[src/rtl/cpld_spi_regs_pkg.sv]
// Shared constants for the CPLD SPI register responder: register map
// addresses, frame geometry and a small address-decode helper.
package cpld_spi_regs_pkg;

  localparam logic [6:0] ADDR_ID    = 7'h00;
  localparam logic [6:0] ADDR_STAT0 = 7'h01;
  localparam logic [6:0] ADDR_STAT1 = 7'h02;
  localparam logic [6:0] ADDR_CTRL0 = 7'h10;
  localparam logic [6:0] ADDR_CTRL1 = 7'h11;
  localparam logic [6:0] ADDR_CTRL2 = 7'h12;
  localparam logic [6:0] ADDR_CTRL3 = 7'h13;

  // A complete frame is 16 SCLK rising edges; the counter parks at 17 so
  // any over-long frame stays distinguishable from a good one.
  localparam logic [4:0] FRAME_BITS  = 5'd16;
  localparam logic [4:0] BIT_CNT_MAX = 5'd17;
  // Count value just before the rising edge that completes R/nW + address.
  localparam logic [4:0] HDR_LAST    = 5'd7;
  localparam int         RW_BIT      = 15;

  // Writable control bytes live at 0x10..0x13.
  function automatic logic is_ctrl_addr(input logic [6:0] addr);
    return (addr[6:2] == ADDR_CTRL0[6:2]);
  endfunction

endpackage

[src/rtl/cpld_spi_regs_sync.sv]
// N-stage flip-flop synchroniser with asynchronous active-low reset and a
// selectable reset level (chip selects must reset to their idle-high level).
module cpld_spi_regs_sync #(
  parameter int   STAGES    = 2,
  parameter logic RESET_VAL = 1'b0
) (
  input  logic clk,
  input  logic rst_n,
  input  logic i_d,
  output logic o_q
);

  logic [STAGES-1:0] r_sync;

  // Shift the asynchronous input through the synchroniser chain.
  always_ff @(posedge clk or negedge rst_n) begin
    if (!rst_n) r_sync <= {STAGES{RESET_VAL}};
    else        r_sync <= {r_sync[STAGES-2:0], i_d};
  end

  assign o_q = r_sync[STAGES-1];

endmodule

[src/rtl/cpld_spi_regs.sv]
// SPI Mode-0 target exposing CPLD status and control registers to the DSP.
// All SPI pins are synchronised into sysclk and edge-detected, so SCLK must
// stay at or below sysclk/8. Frame: R/nW, 7-bit address, 8-bit data, MSB first.
// Writes commit only on the chip-select rising edge of an exact 16-bit frame.
module cpld_spi_regs
  import cpld_spi_regs_pkg::*;
#(
  parameter logic [7:0]        DEVICE_ID   = 8'hA5,
  parameter int                STATUS_W    = 16,
  parameter int                CTRL_W      = 32,
  parameter logic [CTRL_W-1:0] CTRL_RESET  = '0,
  parameter int                SYNC_STAGES = 2
) (
  input  logic                sysclk,
  input  logic                reset_INV,
  input  logic                spi_clk,
  input  logic                spi_cs_INV,
  input  logic                spi_mosi,
  output logic                spi_miso,
  input  logic [STATUS_W-1:0] status_in,
  output logic [CTRL_W-1:0]   ctrl_out,
  output logic                wr_strobe,
  output logic [6:0]          wr_addr,
  output logic                frame_error
);

  logic w_clk_s, w_cs_s, w_mosi_s;
  logic r_clk_d, r_cs_d;
  logic w_sclk_rise, w_sclk_fall, w_cs_rise, w_cs_fall;

  logic [4:0]        r_bit_cnt;
  logic [15:0]       r_shift_in;
  logic [7:0]        r_shift_out;
  logic              r_miso;
  logic [CTRL_W-1:0] r_ctrl;
  logic              r_wr_strobe;
  logic [6:0]        r_wr_addr;
  logic              r_frame_error;

  logic [15:0] w_shift_next;
  logic [6:0]  w_hdr_addr;
  logic        w_hdr_read;
  logic [7:0]  w_rd_byte;
  logic        w_frm_read;
  logic [6:0]  w_frm_addr;
  logic [7:0]  w_frm_data;

  cpld_spi_regs_sync #(.STAGES(SYNC_STAGES), .RESET_VAL(1'b0)) u_sync_clk (
    .clk(sysclk), .rst_n(reset_INV), .i_d(spi_clk), .o_q(w_clk_s)
  );
  cpld_spi_regs_sync #(.STAGES(SYNC_STAGES), .RESET_VAL(1'b1)) u_sync_cs (
    .clk(sysclk), .rst_n(reset_INV), .i_d(spi_cs_INV), .o_q(w_cs_s)
  );
  cpld_spi_regs_sync #(.STAGES(SYNC_STAGES), .RESET_VAL(1'b0)) u_sync_mosi (
    .clk(sysclk), .rst_n(reset_INV), .i_d(spi_mosi), .o_q(w_mosi_s)
  );

  // Remember last synchronised SCLK/CS levels for edge detection.
  always_ff @(posedge sysclk or negedge reset_INV) begin
    if (!reset_INV) begin
      r_clk_d <= 1'b0;
      r_cs_d  <= 1'b1;
    end else begin
      r_clk_d <= w_clk_s;
      r_cs_d  <= w_cs_s;
    end
  end

  assign w_sclk_rise = w_clk_s & ~r_clk_d;
  assign w_sclk_fall = ~w_clk_s & r_clk_d;
  assign w_cs_rise   = w_cs_s & ~r_cs_d;
  assign w_cs_fall   = ~w_cs_s & r_cs_d;

  // Header view as it will look after the current rising edge is shifted in.
  assign w_shift_next = {r_shift_in[14:0], w_mosi_s};
  assign w_hdr_read   = w_shift_next[7];
  assign w_hdr_addr   = w_shift_next[6:0];

  // Completed-frame fields, valid when exactly 16 bits were received.
  assign w_frm_read = r_shift_in[RW_BIT];
  assign w_frm_addr = r_shift_in[14:8];
  assign w_frm_data = r_shift_in[7:0];

  // Read map; status bytes are snapshotted when this value is loaded.
  always_comb begin
    w_rd_byte = 8'h00;
    case (w_hdr_addr)
      ADDR_ID:    w_rd_byte = DEVICE_ID;
      ADDR_STAT0: w_rd_byte = status_in[7:0];
      ADDR_STAT1: w_rd_byte = status_in[15:8];
      ADDR_CTRL0: w_rd_byte = r_ctrl[7:0];
      ADDR_CTRL1: w_rd_byte = r_ctrl[15:8];
      ADDR_CTRL2: w_rd_byte = r_ctrl[23:16];
      ADDR_CTRL3: w_rd_byte = r_ctrl[31:24];
      default:    w_rd_byte = 8'h00;
    endcase
  end

  // Frame engine: CS edges take priority over SCLK edges in the same cycle.
  always_ff @(posedge sysclk or negedge reset_INV) begin
    if (!reset_INV) begin
      r_bit_cnt     <= '0;
      r_shift_in    <= '0;
      r_shift_out   <= '0;
      r_miso        <= 1'b0;
      r_ctrl        <= CTRL_RESET;
      r_wr_strobe   <= 1'b0;
      r_wr_addr     <= '0;
      r_frame_error <= 1'b0;
    end else begin
      r_wr_strobe   <= 1'b0;
      r_frame_error <= 1'b0;
      if (w_cs_rise) begin
        r_miso      <= 1'b0;
        r_shift_out <= '0;
        if (r_bit_cnt == FRAME_BITS) begin
          if (!w_frm_read) begin
            r_wr_strobe <= 1'b1;
            r_wr_addr   <= w_frm_addr;
            if (is_ctrl_addr(w_frm_addr)) begin
              for (int b = 0; b < 4; b++) begin
                if (w_frm_addr[1:0] == b[1:0]) r_ctrl[8*b +: 8] <= w_frm_data;
              end
            end
          end
        end else if (r_bit_cnt != 5'd0) begin
          r_frame_error <= 1'b1;
        end
      end else if (w_cs_fall) begin
        r_bit_cnt   <= '0;
        r_shift_in  <= '0;
        r_shift_out <= '0;
        r_miso      <= 1'b0;
      end else if (w_cs_s) begin
        r_miso <= 1'b0;
      end else if (w_sclk_rise) begin
        r_shift_in <= w_shift_next;
        if (r_bit_cnt != BIT_CNT_MAX) r_bit_cnt <= r_bit_cnt + 5'd1;
        if (r_bit_cnt == HDR_LAST && w_hdr_read) r_shift_out <= w_rd_byte;
      end else if (w_sclk_fall) begin
        r_miso      <= r_shift_out[7];
        r_shift_out <= {r_shift_out[6:0], 1'b0};
      end
    end
  end

  assign spi_miso    = r_miso;
  assign ctrl_out    = r_ctrl;
  assign wr_strobe   = r_wr_strobe;
  assign wr_addr     = r_wr_addr;
  assign frame_error = r_frame_error;

endmodule
[config.mk]
export PLATFORM = asap7
export DESIGN_NAME = cpld_spi_regs
export DESIGN_NICKNAME = d
export VERILOG_FILES = /design/src/rtl/cpld_spi_regs_pkg.sv /design/src/rtl/cpld_spi_regs_sync.sv /design/src/rtl/cpld_spi_regs.sv
export SDC_FILE = /design/constraint.sdc
export NUM_CORES = 1
export LEC_CHECK = 0
export ABC_CLOCK_PERIOD_IN_PS = 220
export BUFFER_PORTS_ARGS = -buffer_cell BUFx2_ASAP7_75t_R
export CELL_PAD_IN_SITES_DETAIL_PLACEMENT = 1
export CELL_PAD_IN_SITES_GLOBAL_PLACEMENT = 1
export CORE_ASPECT_RATIO = 1.2
export CORE_MARGIN = 1.5
export CORE_UTILIZATION = 47
export CORNER = BC
export DETAILED_ROUTE_END_ITERATION = 12
export PLACE_DENSITY = 0.82
export SYNTH_ARGS = -nofsm -noshare
export SYNTH_HDL_FRONTEND = slang
export SYNTH_SLANG_ARGS = --single-unit
[constraint.sdc]
# times in ps, capacitances in fF
create_clock -name sysclk -period 220 [get_ports sysclk]
set_input_delay 33 -clock sysclk [delete_from_list [all_inputs] [get_ports sysclk]]
set_output_delay 33 -clock sysclk [all_outputs]
set_load 5 [all_outputs]
Word-level counts from Yosys, hierarchy flattened
Cells that the tools add are included.
- eq/ne operators: 17
- mux-type cells: 25
- reduce and logical (&&, ||, !) cells: 17
- add/sub/neg operators: 1
- bitwise logic cells: 10
- operator list (kind ; count):
    case mux 8 bit (7 select lines) ; 1
    2-to-1 mux 16 bit ; 3
    2-to-1 mux 8 bit ; 6
    == test 7 x 5 -> 1 bit (second input constant) ; 4
    2-to-1 mux 5 bit ; 4
    AND reduction 5 bit ; 4
    2-to-1 mux 1 bit ; 11
    == test 5 x 3 -> 1 bit (second input constant) ; 2
    AND reduction 3 bit ; 3
    inequality test 4 x 1 -> 1 bit (second input constant) ; 2
    nonzero test 4 bit ; 2
    == test 7 x 1 -> 1 bit (second input constant) ; 1
    == test 7 x 2 -> 1 bit (second input constant) ; 1
    logical NOT 7 bit ; 1
    NOT 1 bit ; 6
    adder 5 x 1 -> 5 bit (second input constant) ; 1
    == test 5 bit (second input constant) ; 1
    inequality test 5 bit (second input constant) ; 1
    nonzero test 5 bit ; 1
    AND 1 bit ; 4
    == test 2 bit (second input constant) ; 2
    AND reduction 4 bit ; 1
    nonzero test 2 bit ; 2
    inequality test 3 bit (second input constant) ; 1
    other kinds (5) ; 5
- input bits: 21
- flip-flop bits (word level): 79
- output and inout port bits: 42
- logic and storage cells: 86

Depth between registers and ports, before layout
- depth in word-level cells: 7
- gate-level depth with buffers: 8
- depth with buffers taken out: 5

Hierarchy
A second synthesis with hierarchy kept.
- cells, all modules: 428
- area total of the unflattened synthesis: 63.219 µm²
- modules (own cells, without submodules) (module ; sequential area each (µm²) ; times used ; cells an instance ; area an instance (µm²)):
    cpld_spi_regs ; 27.673 ; 1 ; 413 ; 60.376
    cpld_spi_regs_sync ; 0.758 ; 3 ; 5 ; 0.948

Worst setup path after synthesis
OpenSTA, ideal clock, no wires.
- kind: register to register
- start point: register r_bit_cnt[1]
- end point: register r_ctrl[25] (netlist: ctrl_out[25])
- period minus slack after synthesis: 202.2 ps
- path buffers: 2
- slack: 17.8 ps
- cell stages (with the launch flop): 7
- setup time: 14.7 ps
- data arrival time: 187.5 ps
- required time: 205.3 ps
- cells stage by stage: DFFASRHQNx1 AND4x1 AND5x2 BUFx12f AND3x4 BUFx12f OA21x2
- word-level cells in the longest chain between the ends: 2
- ends and longest elaborated chain (what ; line ; RTL):
    start: declaration ; cpld_spi_regs.sv:31 ; logic [4:0] r_bit_cnt;
    start signal: assignment ; cpld_spi_regs.sv:138 ; if (r_bit_cnt != BIT_CNT_MAX) r_bit_cnt <= r_bit_cnt + 5'd1;
    == test 5 bit ; cpld_spi_regs.sv:116 ; if (r_bit_cnt == FRAME_BITS) begin
    AND reduction 5 bit (no line) ; - ;
    end signal: indexed assignment ; cpld_spi_regs.sv:122 ; if (w_frm_addr[1:0] == b[1:0]) r_ctrl[8*b +: 8] <= w_frm_data;
    end: declaration ; cpld_spi_regs.sv:35 ; logic [CTRL_W-1:0] r_ctrl;
No other way between the ends.
A chain may end at the register's enable or synchronous reset.

Worst setup path in the final report
- start point: register r_bit_cnt[1]
- end point: register r_ctrl[19] (netlist: ctrl_out[19])
The elaborated chain is that of the path after synthesis.

==> summary.txt <==
Run status
  – Status: complete, no violations

Setup path
  – Critical path required time: 255 ps
  – Worst setup EP type: flop
  – Delay of the slowest critical-path stage: 45 ps
  – CP startpoint kind: flop
  – Crit path max fanout: 16
  – Worst Path Arrival: 240 ps
  – Cell-by-cell listing of the critical path: AND4x1 -> AND5x2 -> AND3x1 -> BUFx3 -> OA21x2
  – CP Class: reg2reg
  – Critical path's slowest cell: DFFASRHQNx1

Global route
  – Vias in the first global route: 4352
  – M4 Usage GRT: 2.419%
  – First-pass GRT wire length: 2284 um
  – M2 usage: 18.53%
  – Gr busiest metal: M2
  – Grt ovf: 0
  – Total track usage: 8.554%
  – M3 Use GR: 18.09%
  – Largest net degree at the start of global routing: 37

Cells and area
  – Post-Layout Cell Count: 675
  – NumNets Final: 599
  – Finished Cell Area: 74.69 um2
  – Area Overhead vs Synth: 19.89%
  – Fillers: 961
  – Share of layout cells above drive strength 1: 32.59%
  – # diodes: 0
  – Util after Layout: 57.41%

Floorplan
  – FP Rows: 46
  – Die Span X: 13.51 um
  – Core Box Area: 130.1 um2
  – IO Pins: 63
  – Initial Util: 47.88%
  – Die Area: 210.9 um2
  – Die Y: 15.61 um

CTS
  – Clk pin slew, worst setup/hold paths: 19 ps
  – Post-CTS setup buffers: 0
  – Root Buffer Master: BUFx4
  – Clock sink total: 79
  – H-tree levels: 3
  – TritonCTS clock tree: built
  – Clock Path Buffers: 2
  – Number of buffers created by CTS: 9
  – Clock Latency Late Sink: 48 ps

STA
  – Fin. max-slew vios: 0
  – Fmax: 4889 MHz
  – Final TNS setup: 0 ps
  – Final period utilization: 92.97%
  – Fin. Hold Viols: 0
  – Worst Tran Pin Value: 101.0 ps
  – Rel. slew slack: 68.44%
  – Unrepaired setup endpoints after global routing: false
  – Setup violators final: 0
  – Clock Skew: 3.523 ps
  – Final Critical Period: 204.5 ps

Routing
  – DRC errors left: 0
  – Routed Antenna Nets: 0
  – DRT Pass-1 Iters: 3
  – Via Count: 4518
  – Detailed Route WL: 1454 um
  – Avg Vias per Cell: 6.693
  – Number of DRC markers in iteration 0: 94
  – DR WL/cell: 2.154 um

Place
  – Final GP Congestion: 0.5427
  – Dpl cell area: 72.13 um2
  – Placed Cells: 652
  – PortBufs: 62
  – Hpwl dp: 1136 um

Pwr
  – VDD IR-drop max: 0.004061 V
  – Pleak: 39.15 nW
  – Pwr/cell area: 11670 mW/mm2

Yosys
  – Count of cell types in the netlist: 33
  – Cell area after synthesis: 62.30 um2
  – Synth Flop Type: DFFASRHQNx1
  – Mapped Cells: 424
  – FF+latch count, synth: 79
  – Post-synthesis sequential area ratio: 48.07%
  – Post-Syn Area per Cell: 0.1469 um2
  – YS warnings: 1
  – Async set-reset flop share out of synthesis: 100.0%

Hold path
  – Hold Path Class: in2reg

Job
  – MaxCap Viol Count: 0
## logic make-up (layout without fill, tap and decap cells)
logic type | Yosys count | count (layout) | synth area share [%]
and+or+nand+nor | 143 | 143 | 21.83
AOI/OAI and AO/OA | 107 | 107 | 20.15
buffers and inverters | 93 | 174 | 9.619
DFF | 79 | 79 | 48.07
other | 1 | 79 | 0.07021
xor gates and xnor gates | 1 | 1 | 0.2574
## power by group
group	switching [mW]	leakage, nW	internal (mW)
clock	0.195	1.47	0.184
sequential	0.00843	8.04	0.327
combinational	0.0983	29.6	0.0591
## worst paths after layout
kind / start / endpoint / slack (ps) / depth (start not counted)
max: r_bit_cnt[1] / ctrl_out[19] / 15 / 5
min: spi_clk / u_sync_clk.r_sync[0] / 6 / 3
max reg2reg: r_bit_cnt[1] / ctrl_out[19] / 15 / 5
min reg2reg: u_sync_clk.r_sync[0] / u_sync_clk.r_sync[1] / 31 / 1
max in group asynchronous: reset_INV / ctrl_out[8] / 138 / 3
min in group asynchronous: reset_INV / u_sync_clk.r_sync[1] / 6 / 2
## repair_timing
action	CTS	global route
hold buffers	7	0
setup endpoints to repair	0	0
gates resized for setup	0	0
hold endpoints to repair	23	0
## through the flow
| step | hold WS, ps | setup WS (ps) | total power [mW] |
|---|---|---|---|
| after floorplan | 7.208 | 17.78 | 0.4600 |
| after CTS | 3.645 | 18.81 | 0.8738 |
| final | 5.744 | 15.47 | 0.8717 |
| after global placement | 31.50 | 25.48 | 0.4962 |
| after detailed placement | 32.04 | 22.09 | 0.4983 |
| after global routing | 3.127 | 10.05 | 0.8984 |
## placed cells by master, fill, tap and decap left out, types with 2 or more instances in the layout
master and n:
NOR2x1 5, AND4x1 13, AND2x2 10, NAND3x1 4, DFFASRHQNx1 79, BUFx2 70, BUFx8 2, OA21x2 47
OA33x2 4, BUFx4 9, AO21x1 15, OR4x1 10, OAI22x1 26, OR2x2 9, BUFx6f 2, OA211x2 3
BUFx3 25, OR3x1 16, AND3x4 2, AOI211x1 2, AOI221x1 2, OAI21x1 2, INVx1 61, AOI21x1 4
NAND2x1 56, AND3x1 16, TIEHIx1 79
## worst max-delay path, delay by kind of cell, from the launching register on
family,cells,cell delay (ps)
buffers and inverters,1,24
and+or+nand+nor,3,91
DFF,1,45
AOI/OAI and AO/OA,1,22
## layout make-up
type / count / area, um2 / area share [%]
flip-flops and latches: 79 / 29.95 / 40.09
multi-input cells: 251 / 26.32 / 35.23
repair buffers: 96 / 7.509 / 10.05
tie cells: 79 / 3.455 / 4.626
inverters: 62 / 2.726 / 3.650
well taps: 92 / 2.683 / 3.592
clock buffers: 13 / 1.575 / 2.108
clock inverters: 3 / 0.4811 / 0.6442
## flip-flops by register name, summed over array words and instances (netlist names)
register / flops
ctrl_out: 32
frame_error: 1
r_bit_cnt: 5
r_clk_d: 1
r_cs_d: 1
r_shift_in: 16
r_shift_out: 8
spi_miso: 1
u_sync_clk.r_sync: 2
u_sync_cs.r_sync: 2
u_sync_mosi.r_sync: 2
wr_addr: 7
wr_strobe: 1
## layer usage
layer	vias up	routed length [um]
M3	275	770
M1	1658	-
M7	-	0
M4	51	132
M2	2534	506
M5	0	45
M6	0	0
## cells in the mapped netlist, types with 10 or more instances
master | number | area (um2)
OR4x1 | 10 | 1.021
AND2x2 | 10 | 0.8748
INVx1 | 61 | 2.668
OA21x2 | 47 | 4.797
DFFASRHQNx1 | 79 | 29.95
OR3x1 | 16 | 1.400
AO21x1 | 15 | 1.312
NAND2x1 | 56 | 4.899
AND4x1 | 13 | 1.327
OAI22x1 | 26 | 3.791
AND3x1 | 16 | 1.400
BUFx2 | 20 | 1.458
Note: power is estimated with default switching activity, not from simulation.
